===== config.mk =====
export PLATFORM = asap7
export DESIGN_NAME = math_hit_processor
export DESIGN_NICKNAME = d
export VERILOG_FILES = /design/src/rtl/math_hit_processor_pkg.sv /design/src/rtl/math_hit_processor_alu.sv /design/src/rtl/math_hit_processor.sv
export SDC_FILE = /design/constraint.sdc
export NUM_CORES = 1
export LEC_CHECK = 0
export ABC_AREA = 1
export BUFFER_PORTS_ARGS = -buffer_cell BUFx2_ASAP7_75t_R
export CAP_MARGIN = 15
export CORE_AREA = 1 1 10.9 11.1
export CORNER = WC
export DETAILED_ROUTE_END_ITERATION = 7
export DIE_AREA = 0 0 11.9 12.1
export MAX_ROUTING_LAYER = M5
export PLACE_DENSITY = 0.66
export SLEW_MARGIN = 20
export SYNTH_ARGS = -nofsm -noshare
export SYNTH_HDL_FRONTEND = slang
export SYNTH_SLANG_ARGS = --single-unit

===== constraint.sdc =====
# times in ps, capacitances in fF
create_clock -name clk -period 640 [get_ports clk]
set_clock_uncertainty 20 [all_clocks]
set_input_delay 128 -clock clk [delete_from_list [all_inputs] [get_ports clk]]
set_output_delay 128 -clock clk [all_outputs]
set_load 0.5 [all_outputs]

===== src/rtl/math_hit_processor_pkg.sv =====
// Shared types and helpers for the math hit processor game logic.
package math_hit_processor_pkg;

  // Game controller states; encoding is visible on the HUD/debug port.
  typedef enum logic [2:0] {
    ST_IDLE      = 3'd0,
    ST_WAIT_A    = 3'd1,
    ST_WAIT_OP   = 3'd2,
    ST_WAIT_B    = 3'd3,
    ST_EVAL      = 3'd4,
    ST_RESPAWN   = 3'd5,
    ST_GAME_OVER = 3'd6
  } state_t;

  // Operator picked up from the operand objects.
  typedef enum logic {
    OP_ADD = 1'b0,
    OP_SUB = 1'b1
  } op_t;

  // Isolates the lowest set bit of a hit vector (one-hot result, zero if none set).
  function automatic logic [31:0] lowest_set_onehot(input logic [31:0] v);
    return v & (~v + 32'd1);
  endfunction

endpackage


===== src/rtl/math_hit_processor_alu.sv =====
// Combinational evaluator for "A op B" compared against the round target.
module expr_alu
  import math_hit_processor_pkg::*;
#(
  parameter int VAL_W = 4,
  parameter int RES_W = 6
) (
  input  logic [VAL_W-1:0] a,
  input  logic [VAL_W-1:0] b,
  input  op_t              op,
  input  logic [RES_W-1:0] target,
  output logic [RES_W-1:0] res,
  output logic             match
);

  logic [RES_W-1:0] ext_a;
  logic [RES_W-1:0] ext_b;

  // Operands are unsigned; zero-extend so a subtraction wraps into a signed two's complement result.
  always_comb begin
    ext_a = RES_W'(a);
    ext_b = RES_W'(b);
    res   = (op == OP_SUB) ? (ext_a - ext_b) : (ext_a + ext_b);
    match = (res == target);
  end

endmodule


===== src/rtl/math_hit_processor.sv =====
// Collision consumer: assembles "A op B" from hit pulses, scores it, and runs lives/respawn/game-over.
// Pulse semantics: every input pulse is sampled on the clock edge it is high for, and every output
// pulse (numberConsumed, respawnMonkey, roundWin) is high for exactly one cycle, with no back-pressure.
module math_hit_processor
  import math_hit_processor_pkg::*;
#(
  parameter int NUMBERS        = 3,
  parameter int VAL_W          = 4,
  parameter int RES_W          = 6,
  parameter int SCORE_W        = 8,
  parameter int LIVES          = 3,
  parameter int POINTS         = 10,
  parameter int RESPAWN_FRAMES = 2,
  parameter int LIVES_W        = $clog2(LIVES + 1)
) (
  input  logic                     clk,
  input  logic                     resetN,
  input  logic                     startOfFrame,
  input  logic                     startGame,
  input  logic [NUMBERS-1:0]       SingleHitPulse,
  input  logic [1:0]               operandHit,
  input  logic                     waterCollision,
  input  logic [NUMBERS*VAL_W-1:0] numberValues,
  input  logic [RES_W-1:0]         targetValue,
  output logic [NUMBERS-1:0]       numberConsumed,
  output logic                     respawnMonkey,
  output logic                     roundWin,
  output logic                     gameOver,
  output logic [SCORE_W-1:0]       score,
  output logic [LIVES_W-1:0]       lives,
  output logic [2:0]               state
);

  localparam int FRAME_W = $clog2(RESPAWN_FRAMES + 1);

  state_t               state_q, state_d;
  logic [VAL_W-1:0]     a_q, a_d, b_q, b_d;
  op_t                  op_q, op_d;
  logic                 water_q, water_d;
  logic [FRAME_W-1:0]   frame_q, frame_d;
  logic [SCORE_W-1:0]   score_q, score_d;
  logic [LIVES_W-1:0]   lives_q, lives_d;
  logic [NUMBERS-1:0]   consumed_q, consumed_d;
  logic                 respawn_q, respawn_d;
  logic                 win_q, win_d;
  logic                 game_over_q, game_over_d;

  logic [NUMBERS-1:0]   hit_onehot;
  logic [VAL_W-1:0]     hit_val;
  logic [RES_W-1:0]     alu_res;
  logic                 alu_match;
  logic [SCORE_W:0]     score_sum;
  logic                 in_play;
  logic                 death;

  expr_alu #(.VAL_W(VAL_W), .RES_W(RES_W)) u_alu (
    .a      (a_q),
    .b      (b_q),
    .op     (op_q),
    .target (targetValue),
    .res    (alu_res),
    .match  (alu_match)
  );

  // Pick the lowest-index number hit this cycle and fetch its value.
  always_comb begin
    hit_onehot = NUMBERS'(lowest_set_onehot(32'(SingleHitPulse)));
    hit_val    = '0;
    for (int i = 0; i < NUMBERS; i++) begin
      if (hit_onehot[i]) hit_val = numberValues[i*VAL_W +: VAL_W];
    end
  end

  // Next-state and next-output logic; a water death in a frame overrides everything else that cycle.
  always_comb begin
    state_d     = state_q;
    a_d         = a_q;
    b_d         = b_q;
    op_d        = op_q;
    water_d     = water_q;
    frame_d     = frame_q;
    score_d     = score_q;
    lives_d     = lives_q;
    consumed_d  = '0;
    respawn_d   = 1'b0;
    win_d       = 1'b0;
    score_sum   = {1'b0, score_q} + (SCORE_W+1)'(POINTS);
    in_play     = (state_q == ST_WAIT_A) || (state_q == ST_WAIT_OP) ||
                  (state_q == ST_WAIT_B) || (state_q == ST_EVAL);
    death       = in_play && water_q && startOfFrame;

    if (in_play && waterCollision) water_d = 1'b1;

    case (state_q)
      ST_IDLE, ST_GAME_OVER: begin
        if (startGame) begin
          state_d = ST_WAIT_A;
          score_d = '0;
          lives_d = LIVES_W'(LIVES);
          water_d = 1'b0;
        end
      end
      ST_WAIT_A: begin
        if (|SingleHitPulse) begin
          a_d        = hit_val;
          consumed_d = hit_onehot;
          state_d    = ST_WAIT_OP;
        end
      end
      ST_WAIT_OP: begin
        if (operandHit[0]) begin
          op_d    = OP_ADD;
          state_d = ST_WAIT_B;
        end else if (operandHit[1]) begin
          op_d    = OP_SUB;
          state_d = ST_WAIT_B;
        end
      end
      ST_WAIT_B: begin
        if (|SingleHitPulse) begin
          b_d        = hit_val;
          consumed_d = hit_onehot;
          state_d    = ST_EVAL;
        end
      end
      ST_EVAL: begin
        if (alu_match) begin
          score_d = score_sum[SCORE_W] ? {SCORE_W{1'b1}} : score_sum[SCORE_W-1:0];
          win_d   = 1'b1;
        end
        state_d = ST_WAIT_A;
      end
      ST_RESPAWN: begin
        if (startOfFrame) begin
          if (frame_q <= FRAME_W'(1)) begin
            frame_d = '0;
            state_d = ST_WAIT_A;
          end else begin
            frame_d = frame_q - 1'b1;
          end
        end
      end
      default: state_d = ST_IDLE;
    endcase

    if (death) begin
      a_d        = '0;
      b_d        = '0;
      op_d       = OP_ADD;
      water_d    = 1'b0;
      score_d    = score_q;
      consumed_d = '0;
      win_d      = 1'b0;
      if (lives_q <= LIVES_W'(1)) begin
        lives_d = '0;
        state_d = ST_GAME_OVER;
      end else begin
        lives_d   = lives_q - 1'b1;
        respawn_d = 1'b1;
        frame_d   = FRAME_W'(RESPAWN_FRAMES);
        state_d   = ST_RESPAWN;
      end
    end

    game_over_d = (state_d == ST_GAME_OVER);
  end

  // State and output registers with asynchronous active-low reset.
  always_ff @(posedge clk or negedge resetN) begin
    if (!resetN) begin
      state_q     <= ST_IDLE;
      a_q         <= '0;
      b_q         <= '0;
      op_q        <= OP_ADD;
      water_q     <= 1'b0;
      frame_q     <= '0;
      score_q     <= '0;
      lives_q     <= '0;
      consumed_q  <= '0;
      respawn_q   <= 1'b0;
      win_q       <= 1'b0;
      game_over_q <= 1'b0;
    end else begin
      state_q     <= state_d;
      a_q         <= a_d;
      b_q         <= b_d;
      op_q        <= op_d;
      water_q     <= water_d;
      frame_q     <= frame_d;
      score_q     <= score_d;
      lives_q     <= lives_d;
      consumed_q  <= consumed_d;
      respawn_q   <= respawn_d;
      win_q       <= win_d;
      game_over_q <= game_over_d;
    end
  end

  assign numberConsumed = consumed_q;
  assign respawnMonkey  = respawn_q;
  assign roundWin       = win_q;
  assign gameOver       = game_over_q;
  assign score          = score_q;
  assign lives          = lives_q;
  assign state          = state_q;

endmodule

# Yosys cells after proc, flatten, opt, wreduce, memory -nomap -nowiden
# Cells that the tools add are included.
dict set report totals {
  reg_bits 31
  inputBits 28
  elab_cells 104
}
dict set report op_classes {
  n_addsub 6
  magnitude_cmp 2
  eq_ne 10
  muxes 48
  n_bitwise 3
  n_reduce_logical 23
}
# cell n
set ops {}
lappend ops {{3-bit 2-to-1 mux} 11}
lappend ops {{4-bit 2-to-1 mux} 8}
lappend ops {{8-bit 2-to-1 mux} 3}
lappend ops {{2-bit 2-to-1 mux} 10}
lappend ops {{3-bit case mux with 6 select lines} 1}
lappend ops {{8-bit case mux with 2 select lines} 1}
lappend ops {{2-bit nonzero test} 7}
lappend ops {{1-bit 2-to-1 mux} 13}
lappend ops {{3-bit == test (second input constant)} 4}
lappend ops {{8-bit by 4-bit adder with 9-bit output (second input constant)} 1}
lappend ops {{2-bit AND reduction} 4}
lappend ops {{3-bit by 2-bit == test with 1-bit output (second input constant)} 2}
lappend ops {{6-bit == test} 1}
lappend ops {{6-bit 2-to-1 mux} 1}
lappend ops {{4-bit by 4-bit adder with 5-bit output} 1}
lappend ops {{4-bit by 4-bit subtractor with 5-bit output} 1}
lappend ops {{2-bit by 1-bit less-or-equal comparator with 1-bit output (second input constant)} 2}
lappend ops {{2-bit != test (second input constant)} 2}
lappend ops {{4-bit AND reduction} 1}
lappend ops {{2-bit OR reduction} 2}
lappend ops {{2-bit by 1-bit subtractor with 2-bit output (second input constant)} 2}
lappend ops {{3-bit by 1-bit adder with 3-bit output (second input constant)} 1}
lappend ops {{3-bit AND} 1}
lappend ops {{3-bit by 1-bit == test with 1-bit output (second input constant)} 1}
lappend ops {{7 further kinds} 11}

# Depth between registers and ports, before layout
# Gate-level depths: netlist of run 1.
dict set report logic_depth {
  word_depth 9
  ltp_mapped 13
}

# Hierarchy
# A second synthesis of run 1 with hierarchy kept.
dict set report unflattened {
  hier_cells 301
  area_unflattened_um2 37.660
}
# module instances cells_each area_per_inst_um2 seq_area_each_um2
set by_module_without_submodules {}
lappend by_module_without_submodules {math_hit_processor 1 206 27.979 11.751}
lappend by_module_without_submodules {expr_alu 1 95 9.681 0.000}

# Least setup slack after synthesis of run 1
# No wires, ideal clock.
dict set report synth_path {
  kind {register to register}
  from {register b_q[1]}
  to {register score_q[5] (netlist: score[5])}
  setup_ps 35.6
  arrival_time_ps 459.4
  setup_slack_ps 125.0
  path_stages_with_launch 11
  path_buffers 1
  period_less_slack_ps 515.0
  path_cell_list {DFFASRHQNx1 > AND2x2 > OAI21x1 > AOI21x1 > AOI21x1 > NOR3x1 > OAI21x1 > OAI21x1 > BUFx6f > AO21x2 > NAND2x2}
}
dict set report synth_via {
  elab_chain_cells 5
  word_cells_on_any_way 6
  cone_classes {add/sub: 2; eq/ne: 2; mux: 1; reduce/logical: 1}
}
# item line_no
set synth_rtl {}
lappend synth_rtl {{from (decl)} math_hit_processor.sv:37} ;# logic [VAL_W-1:0] a_q, a_d, b_q, b_d;
lappend synth_rtl {{from (signal assigned)} math_hit_processor.sv:173} ;# b_q <= '0;
lappend synth_rtl {{from (signal assigned)} math_hit_processor.sv:186} ;# b_q <= b_d;
lappend synth_rtl {{4-bit by 4-bit adder with 5-bit output or 4-bit by 4-bit subtractor with 5-bit output (tied branches)} math_hit_processor_alu.sv:23} ;# res = (op == OP_SUB) ? (ext_a - ext_b) : (ext_a + ext_b);
lappend synth_rtl {{6-bit 2-to-1 mux (*)} math_hit_processor_alu.sv:23}
lappend synth_rtl {{6-bit == test (*)} math_hit_processor_alu.sv:24} ;# match = (res == target);
lappend synth_rtl {{2-bit != test (no source line) (*)} --}
lappend synth_rtl {{4-bit AND reduction (no source line) (*)} --}
lappend synth_rtl {{to (signal assigned)} math_hit_processor.sv:190} ;# score_q <= score_d;
lappend synth_rtl {{to (decl)} math_hit_processor.sv:41} ;# logic [SCORE_W-1:0] score_q, score_d;
# Every way passes the cells marked *; elsewhere a longest branch is shown, timed or not.
# A chain may end at the register's enable or synchronous reset.

# Worst setup path in the final report of run 1
dict set report layout_path {
  from {register b_q[1]}
  to {register score_q[2] (netlist: score[2])}
}
# The elaborated chain is that of the path after synthesis.

==> results of run 1 <==
[final timing paths]
check	start	to	slack [ps]	cells past startpoint
max in group asynchronous	resetN	b_q[2]	480	1
setup / recovery	b_q[1]	score[2]	53	9
hold / removal	operandHit[0]	op_q	40	2
min in group asynchronous	resetN	score[0]	64	1
hold reg to reg	lives[1]	state[0]	57	1
setup reg to reg	b_q[1]	score[2]	53	9
[worst max-delay path, cell delays in order, from the launching register on]
cell and delay, ps:
DFFASRHQNx1 136, AND2x2 58, OAI21x1 26, AOI21x1 26
AOI21x1 39, XNOR2x1 43, OAI21x1 27, OAI21x1 110
NAND3x1 45, NAND2x2 30
[where the power goes]
part / total, W / switching (W) / internal [W] / leakage (nW)
combinational: 0.000146 / 0.0000802 / 0.0000659 / 327
sequential: 0.0000690 / 0.0000141 / 0.0000548 / 64.3
clock: 0.0000303 / 0.0000147 / 0.0000156 / 12.3
total: 0.000246 / 0.000109 / 0.000136 / 404
[metrics by stage]
stage,setup slack (ps),power [W],hold WS (ps),std cells,utilization [%]
final,53.3,0.000246,40.4,409,40.9
after global routing,32.1,0.000258,35.8,409,40.9
after CTS,54.3,0.000248,39.3,409,40.9
after detailed placement,54.5,0.000218,65.5,401,40.1
after global placement,65.4,0.000216,64.9,401,40.1
after floorplan,125,0.000199,60.3,284,-
[cell usage after synthesis (3+ instances only)]
| master | count | area (µm²) |
|---|---|---|
| AND3x1 | 8 | 0.700 |
| OR3x1 | 4 | 0.350 |
| AND2x2 | 14 | 1.22 |
| AO221x1 | 4 | 0.583 |
| OAI21x1 | 10 | 1.17 |
| INVx2 | 3 | 0.175 |
| NAND2x1 | 13 | 1.14 |
| XOR2x2 | 8 | 1.28 |
| NAND3x1 | 8 | 1.28 |
| AOI21x1 | 9 | 1.05 |
| XOR2x1 | 3 | 0.525 |
| OA21x2 | 12 | 1.22 |
| NOR2x1 | 29 | 2.54 |
| AO21x1 | 21 | 1.84 |
| INVx1 | 45 | 1.97 |
| BUFx6f | 3 | 0.437 |
| XNOR2x1 | 3 | 0.525 |
| NAND2x2 | 7 | 1.02 |
| DFFASRHQNx1 | 31 | 11.8 |
[state kept, by name, summed over array words and instances, names as in the netlist]
name            count
gameOver            1
roundWin            1
state               3
respawnMonkey       1
op_q                1
frame_q             2
water_q             1
numberConsumed      3
b_q                 4
a_q                 4
lives               2
score               8
[cell families (layout without fill, tap and decap cells)]
group	count (synthesis)	in the layout	synth area share, %
flip-flops	31	31	35.6
adder cells (fa/ha/maj)	1	1	0.398
AO/OA/AOI/OAI	63	63	20.5
other	1	31	0.133
buffers and inverters	54	105	8.53
XOR/XNOR	15	15	7.56
AND/OR/NAND/NOR	89	89	27.3
[metal layers]
| metal | track usage [%] | wire length (µm) |
|---|---|---|
| M2 | 12.5 | 243 |
| M3 | 10.4 | 291 |
| M4 | 1.31 | 42 |
| M5 | 2.10 | 26 |
| M6 | - | 0 |
| M7 | - | 0 |
[area by class of cell]
| class | count | area (µm²) |
|---|---|---|
| Fill cell | 533 | 58.0 |
| Multi-Input combinational cell | 168 | 18.4 |
| Sequential cell | 31 | 11.8 |
| Timing Repair Buffer | 47 | 3.43 |
| Inverter | 50 | 2.29 |
| Tap cell | 74 | 2.16 |
| Tie cell | 31 | 1.36 |
| Clock buffer | 8 | 0.787 |
==> metrics.cfg, run 1 <==
[cells_and_area]
num_antenna_cells=0
layout-drive-gt1-share_pct=33.1
final_common_cell=BUFx2
final_area_um2=40.2
final_nets=362
layout_common_cells=BUFx2 (53), INVx1 (45), DFFASRHQNx1 (31), TIEHIx1 (31), NOR2x1 (29)
area_growth_pct=21.7

[die]
rows=37
core-area_um2=98.2
die_height_um=12.1
pin_count=47
initial_core_util_pct=33.6
dieArea_um2=144
die_width_um=11.9

[cts]
htreeDepth=2
clk_pin_slew_ps=47
cts-buffers-inserted=5
cts-resized-gates=0
cts-root-buf=BUFx2
clkSinkCount=31
postCtsSetupBuffers=0
cts_tree=built
clk_path_buf_depth=2
worstSkewPairLatency_ps=75
cts_hold_buf=0

[worst_setup_path]
crit_arrival_ps=613
crit_required_ps=666
crit_type=register to register
worstSetupStartpointType=register
endpoint_kind=register
worstPathMaxFanout=14

[placement]
dp_hpwl_um=506
io_buffers=46
gp_congestion=0.576
post_dp_cell_area_um2=39.4

[logic_synthesis]
ys_async_sr_fraction_pct=100
yosys_most_used_dff=DFFASRHQNx1
syn-mean-instance-area_um2=0.130
synth.yosys.seq_area_share_pct=35.6
yosysWarnings=1
ys_types=33
netlist_area_um2=33.0
ys_seq_elements=31
synthCells=254

[power_and_ir_drop]
ir_drop_v=0.00161
leakagePower_nw=404
power_density_nw_per_um2=6120

[detailed_routing]
drt-initial-drc-count=33
detail_route.wl_per_cell_um=1.47
drt_wl_total_um=603
vias=2260
postRouteAntennaNets=0
viasPerCell=5.53
drc=0
firstDrtPassIters=2

[grt]
grt_pass1_wl_um=999
grt_max_degree=32
grt_pass1_vias=2233
grtUsageTotal_pct=6.98
overflow=0

[timing]
max_freq_mhz=1700
tightest_slew_ps=223
final_max_slew_viol_count=0
setup_viol=0
rsz0062_at_grt=no
hold_viol=0
fin_tns_setup_ps=0
fin_crit_ps=587
slew-limit-headroom_pct=30.4
finalCritPeriodShare_pct=91.7

[flow_run]
maxCapViolations=0

[status]
status=finished, final reports clean

[hold_path]
min_path_type=input pin to register

No activity file was read; power rests on OpenSTA's default activity.
==> inputs of run 2 (changes only) <==
--- a/config.mk
+++ b/config.mk
@@ -9,8 +9,8 @@
 export BUFFER_PORTS_ARGS = -buffer_cell BUFx2_ASAP7_75t_R
 export CAP_MARGIN = 15
-export CORE_AREA = 1 1 10.9 11.1
+export CORE_AREA = 1 1 11.4 10.6
 export CORNER = WC
 export DETAILED_ROUTE_END_ITERATION = 7
-export DIE_AREA = 0 0 11.9 12.1
+export DIE_AREA = 0 0 12.4 11.6
 export MAX_ROUTING_LAYER = M5
 export PLACE_DENSITY = 0.66
==> constraint.sdc (replaced) <==
# times in ps, capacitances in fF
create_clock -name clk -period 640 [get_ports clk]
set_clock_uncertainty 20 [all_clocks]
set_input_delay 64 -clock clk [delete_from_list [all_inputs] [get_ports clk]]
set_output_delay 64 -clock clk [all_outputs]
set_load 0.5 [all_outputs]
==> run 2 against run 1 <==
Effect of this change:
- global-route usage shrank 0.13 points
- wire length shrank 1.8%
- sequential power is essentially flat
- cell area grew 0.69%
- combinational power is essentially flat
- power grew 0.65%
- sequential share of layout area shrank 0.20 points
- critical path type unchanged
- critical endpoint is now score[6]
- largest cell class unchanged
==> metrics.cfg, run 2 (same netlist as run 1, synthesis figures left out) <==
[status]
status=finished, final reports clean  ; unchanged

[cts]
cts_tree=built  ; unchanged
cts-buffers-inserted=5  ; unchanged
clkSinkCount=31  ; unchanged
htreeDepth=2  ; unchanged
cts-root-buf=BUFx2  ; unchanged
clk_path_buf_depth=2  ; unchanged
postCtsSetupBuffers=0  ; unchanged
worstSkewPairLatency_ps=78  ; was 75 ps
clk_pin_slew_ps=55  ; was 47 ps

[detailed_routing]
drc=0  ; unchanged
wl_m4_um=48  ; was 42 µm
drt-initial-drc-count=60  ; was 33
drt_wl_total_um=592  ; was 603 µm
firstDrtPassIters=4  ; was 2
wl_m3_um=276  ; was 291 µm
detail_route.wl_per_cell_um=1.44  ; was 1.47 µm
top_layer_used=M5  ; unchanged
postRouteAntennaNets=0  ; unchanged
viasPerCell=5.57  ; was 5.53
wl_m2_um=240  ; was 243 µm
vias=2288  ; was 2,260

[die]
initial_core_util_pct=33.7  ; was 33.6%
rows=35  ; was 37
core-area_um2=98.0  ; was 98.2 µm²
pin_count=47  ; unchanged
dieArea_um2=144  ; about the same
die_width_um=12.4  ; was 11.9 µm
die_height_um=11.6  ; was 12.1 µm

[power_and_ir_drop]
p_total_w=0.000247  ; was 0.000246 W
ir_drop_v=0.00201  ; was 0.00161 V
leakagePower_nw=410  ; was 404 nW
power_density_nw_per_um2=6120  ; about the same

[timing]
finalCritPeriodShare_pct=89.4  ; was 91.7%
setup_viol=0  ; unchanged
fin_tns_setup_ps=0  ; unchanged
slew-limit-headroom_pct=34.1  ; was 30.4%
hold_viol=0  ; unchanged
max_freq_mhz=1750  ; was 1700 MHz
rsz0062_at_grt=no  ; unchanged
final_max_slew_viol_count=0  ; unchanged
fin_crit_ps=572  ; was 587 ps
whs_ps=9.87  ; was 40.4 ps
tightest_slew_ps=211  ; was 223 ps

[worst_setup_path]
cp_common_cell=OAI21x1  ; unchanged
worstPathMaxFanout=14  ; unchanged
worstPathCellList=AND2x2 > OAI21x1 > AOI21x1 > AOI21x1 > XNOR2x1 > OAI21x1 > OAI21x1 > BUFx2 > NAND3x1 > NAND2x2  ; was AND2x2 > OAI21x1 > AOI21x1 > AOI21x1 > XNOR2x1 > OAI21x1 > OAI21x1 > NAND3x1 > NAND2x2
slowest_stage=DFFASRHQNx1  ; unchanged
endpoint_kind=register  ; unchanged
crit_arrival_ps=601  ; was 613 ps
crit_required_ps=669  ; was 666 ps
worstSetupStartpointType=register  ; unchanged
slowest_delay_ps=139  ; was 136 ps
crit_type=register to register  ; unchanged

[grt]
overflow=0  ; unchanged
grt_pass1_vias=2240  ; was 2,233
grtUsageTotal_pct=6.86  ; was 6.98%
grt_pass1_wl_um=978  ; was 999 µm
grt_max_degree=32  ; unchanged

[cells_and_area]
final_common_cell=BUFx2  ; unchanged
num_antenna_cells=0  ; unchanged
largest_reg_flops=8  ; unchanged
final_nets=368  ; was 362
area_growth_pct=22.5  ; was 21.7%
layout_common_cells=BUFx2 (58), INVx1 (45), DFFASRHQNx1 (31), TIEHIx1 (31), NOR2x1 (29)  ; was BUFx2 (53), INVx1 (45), DFFASRHQNx1 (31), TIEHIx1 (31), NOR2x1 (29)
layout-drive-gt1-share_pct=34.3  ; was 33.1%
fill_cells=520  ; was 533

[flow_run]
maxCapViolations=0  ; unchanged

[placement]
io_buffers=46  ; unchanged
gp_congestion=0.578  ; was 0.576
dp_hpwl_um=493  ; was 506 µm

[hold_path]
min_path_type=input pin to register  ; unchanged

## run 2: cell types whose count changed in the layout (fill, tap and decap cells not counted), sizes merged
cell  change
BUF       +4
INV       +2
## run 2: repair_timing
item,4_1_cts,5_1_grt
hold buffers,5,0
setup endpoints to repair,0,0
hold endpoints to repair,19,0
gates resized for setup,0,0
## run 2: final cells by class
cell class                      instances  area [µm²]  share of cell area (%)
Multi-Input combinational cell        168        18.4                    45.5
Sequential cell                        31        11.8                    29.1
Timing Repair Buffer                   53        3.86                    9.56
Inverter                               50        2.29                    5.66
Tap cell                               70        2.04                    5.05
Tie cell                               31        1.36                    3.35
Clock buffer                            6       0.569                    1.41
Clock inverter                          2       0.175                   0.433
## run 2: final timing paths
| kind | startpoint | to | slack, ps | depth (start not counted) |
|---|---|---|---|---|
| setup / recovery | b_q[1] | score[6] | 68 | 10 |
| hold / removal | waterCollision | water_q | 10 | 4 |
| setup reg to reg | b_q[1] | score[6] | 68 | 10 |
| hold reg to reg | lives[1] | state[0] | 61 | 1 |
| max in group asynchronous | resetN | a_q[3] | 530 | 2 |
| min in group asynchronous | resetN | score[4] | 14 | 2 |
## run 2: report_power, final
group	internal, W	leakage, nW	total [W]	switching (W)
sequential	0.0000548	64.3	0.0000689	0.0000140
clock	0.0000128	11.8	0.0000304	0.0000176
combinational	0.0000673	333	0.000148	0.0000804
total	0.000135	410	0.000247	0.000112
## run 2: through the flow
step / instances / instance area, µm² / setup slack (ps) / util, %
3_5_place_dp: 398 / 39.3 / 77.7 / 40.1
4_1_cts: 411 / 40.4 / 69.0 / 41.3
2_1_floorplan: 284 / 34.3 / 125 / -
5_1_grt: 411 / 40.4 / 45.7 / 41.3
3_3_place_gp: 398 / 39.3 / 86.9 / 40.1
6_report: 411 / 40.4 / 68.1 / 41.3
## run 2: critical path, delay by kind of cell (launching register included)
| kind | cells | cell delay (ps) |
|---|---|---|
| compound gates | 5 | 142 |
| xor+xnor | 1 | 44 |
| buf+inv | 1 | 72 |
| simple gates | 3 | 119 |
| flops | 1 | 139 |
## run 2: per-layer routing
metal,track usage (%),vias to the layer above
M1,-,940
M6,-,0
M7,-,-
M5,1.86,0
M4,2.08,26
M3,10.2,112
M2,11.7,1210
==> inputs of run 3 (changes only) <==
Settings changed: CORE_AREA 1 1 11.4 10.6 to 1 1 12.1 11.2, DIE_AREA 0 0 12.4 11.6 to 0 0 13.1 12.2, SYNTH_HIERARCHICAL set to 1, SYNTH_MINIMUM_KEEP_SIZE set to 0.
==> run 3 against run 2 <==
Effect of this change:
- the flow now finishes with violations (setup timing)
- register-to-register slack got worse by 72 ps
- sequential cell count unchanged
- first-iteration DRC count fell by 50%
- hold slack worse by 6.2 ps
- count of clock-buffer cells in the layout increased by 2
- synthesized area is 13% higher
- sequential share of layout area decreased by 3.3 points
- wire length up 17%
- critical path type unchanged
- largest cell class unchanged
==> metrics.cfg, run 3 <==
[status]
status=complete, but fails checks  ; was finished, final reports clean
violations=setup timing

[placement]
io_buffers=46  ; unchanged
post_dp_cell_area_um2=44.4  ; was 39.3 µm²
dp.cells=450  ; was 398
dp_hpwl_um=578  ; was 493 µm
gp_congestion=0.554  ; was 0.578

[timing]
setup_viol=5  ; was 0
max_freq_mhz=1550  ; was 1750 MHz
rsz0062_at_grt=yes  ; was no
slew-limit-headroom_pct=34.4  ; was 34.1%
finalCritPeriodShare_pct=101  ; was 89.4%
hold_viol=0  ; unchanged
final_max_slew_viol_count=0  ; unchanged
layout_setup_ws_ps=-4.33  ; was 68.1 ps
fin_crit_ps=644  ; was 572 ps
tightest_slew_ps=210  ; was 211 ps

[power_and_ir_drop]
comb_power_share_pct=67.6  ; was 59.9%
power_frac_clock_pct=10.6  ; was 12.3%
pwr-share-seq_pct=21.8  ; was 27.8%
p_sw_w=0.000159  ; was 0.000112 W
p_int_w=0.000158  ; was 0.000135 W
power_density_nw_per_um2=6970  ; was 6120 nW/µm²
p_sw_share_pct=50.0  ; was 45.3%
ir_drop_v=0.00220  ; was 0.00201 V
leakagePower_nw=444  ; was 410 nW

[cts]
cts-root-buf=BUFx4  ; was BUFx2
worstSkewPairLatency_ps=77  ; was 78 ps
clk_pin_slew_ps=31  ; was 55 ps
cts_hold_buf=0  ; was 5
clkSinkCount=31  ; unchanged
cts-buffers-inserted=5  ; unchanged
cts_tree=built  ; unchanged
htreeDepth=2  ; unchanged
clk_path_buf_depth=2  ; unchanged

[worst_setup_path]
ff2ff_setup_slack_ps=-4  ; was 68 ps
crit_arrival_ps=668  ; was 601 ps
worstPathMaxFanout=3  ; was 14
endpoint_kind=register  ; unchanged
crit_type=register to register  ; unchanged
crit_required_ps=664  ; was 669 ps
worstSetupStartpointType=register  ; unchanged

[die]
rows=37  ; was 35
die_height_um=12.2  ; was 11.6 µm
die_width_um=13.1  ; was 12.4 µm
dieArea_um2=160  ; was 144 µm²
core-area_um2=111  ; was 98.0 µm²
initial_core_util_pct=33.7  ; about the same
pin_count=47  ; unchanged

[cells_and_area]
final_area_um2=45.5  ; was 40.4 µm²
utilization_pct=41.2  ; was 41.3%
area_growth_pct=22.0  ; was 22.5%
final_nets=416  ; was 368
layout_common_cells=BUFx2 (58), NAND2x1 (50), INVx1 (48), OAI21x1 (37)  ; was BUFx2 (58), INVx1 (45), DFFASRHQNx1 (31), TIEHIx1 (31), NOR2x1 (29)
final_common_cell=BUFx2  ; unchanged
final_cells=461  ; was 411
num_antenna_cells=0  ; unchanged
fill_cells=583  ; was 520
largest_reg_flops=8  ; unchanged
layout-drive-gt1-share_pct=30.0  ; was 34.3%

[detailed_routing]
drt-initial-drc-count=30  ; was 60
drc=0  ; unchanged
postRouteAntennaNets=0  ; unchanged
firstDrtPassIters=3  ; was 4
viasPerCell=5.54  ; was 5.57
vias=2552  ; was 2,288
drt_wl_total_um=690  ; was 592 µm
detail_route.wl_per_cell_um=1.50  ; was 1.44 µm

[grt]
overflow=0  ; unchanged
grt_pass1_vias=2498  ; was 2,240
grtUsageTotal_pct=7.11  ; was 6.86%
grt_max_degree=32  ; unchanged
grt_pass1_wl_um=1140  ; was 978 µm

[logic_synthesis]
syn-mean-instance-area_um2=0.126  ; was 0.130 µm²
netlist_area_um2=37.3  ; was 33.0 µm²
synthCells=297  ; was 254
yosysWarnings=33  ; was 1

[flow_run]
maxCapViolations=0  ; unchanged

[hold_path]
min_path_type=input pin to async pin  ; was input pin to register

-- run 3: worst paths after layout --
kind	to	cells past startpoint	startpoint
min in group clk	frame_q[0]	3	startOfFrame
setup reg to reg	score[7]	20	b_q[0]
setup / recovery	score[7]	20	b_q[0]
max in group asynchronous	score[4]	1	resetN
hold / removal	state[1]	1	resetN
hold reg to reg	lives[1]	1	lives[1]
-- run 3: routing by layer --
metal  global-route usage [%]  vias to the layer above  wire (µm)
M4                       1.76                       17         48
M7                          -                        -          0
M1                          -                     1064          -
M2                       13.3                     1379        305
M5                       1.33                        0         20
M6                          -                        0          0
M3                       10.4                       92        316
-- run 3: timing repair --
action | in CTS | in global routing
hold endpoints to repair | 0 | 0
resized for setup | 0 | 1
cloned | 0 | 0
endpoints found under the setup margin | 8 | 8
setup buffers | 2 | 1
pin swaps | 13 | 2
-- run 3: cell type report --
class                           count  area (µm²)  area share (%)
Timing Repair Buffer               60        4.55            9.99
Sequential cell                    31        11.8            25.8
Tap cell                           74        2.16            4.74
Multi-Input combinational cell    192        21.6            47.5
Tie cell                           31        1.36            2.98
Inverter                           65        3.24            7.11
Clock buffer                        8       0.860            1.89
-- run 3: critical path, stage by stage, from the launching register on --
cell         delay [ps]
DFFASRHQNx1          95
INVx2                28
AND2x4               34
INVx2                11
FAx1                 57
BUFx3                38
INVx1                15
NAND2x1              16
AOI21x1              22
NOR2x1               22
NOR2x1               21
NAND3x1              18
AOI21x1              25
OAI21x1              27
NOR2x2               22
INVx2                14
NOR3x1               28
NOR2x2               31
NOR2x1               29
NAND2x1              20
AOI21x1              19
-- run 3: power groups by stage --
stage                     Sequential [W]  Combinational, W  Clock (W)
after global routing           0.0000703          0.000228  0.0000354
after floorplan                0.0000628          0.000192          0
after detailed placement       0.0000703          0.000210          0
after global placement         0.0000700          0.000207          0
after CTS                      0.0000692          0.000213  0.0000338
final                          0.0000692          0.000215  0.0000335
-- run 3: stage by stage --
stage / setup WS, ps / hold slack [ps] / setup TNS (ps) / total power [W]
after floorplan: -2.02 / 15.8 / -3.48 / 0.000255
after detailed placement: -18.5 / 67.2 / -105 / 0.000280
after global routing: -37.3 / 7.93 / -279 / 0.000333
final: -4.33 / 3.64 / -9.87 / 0.000317
after global placement: -1.73 / 66.5 / -3.01 / 0.000278
after CTS: -11.9 / 5.76 / -24.5 / 0.000316
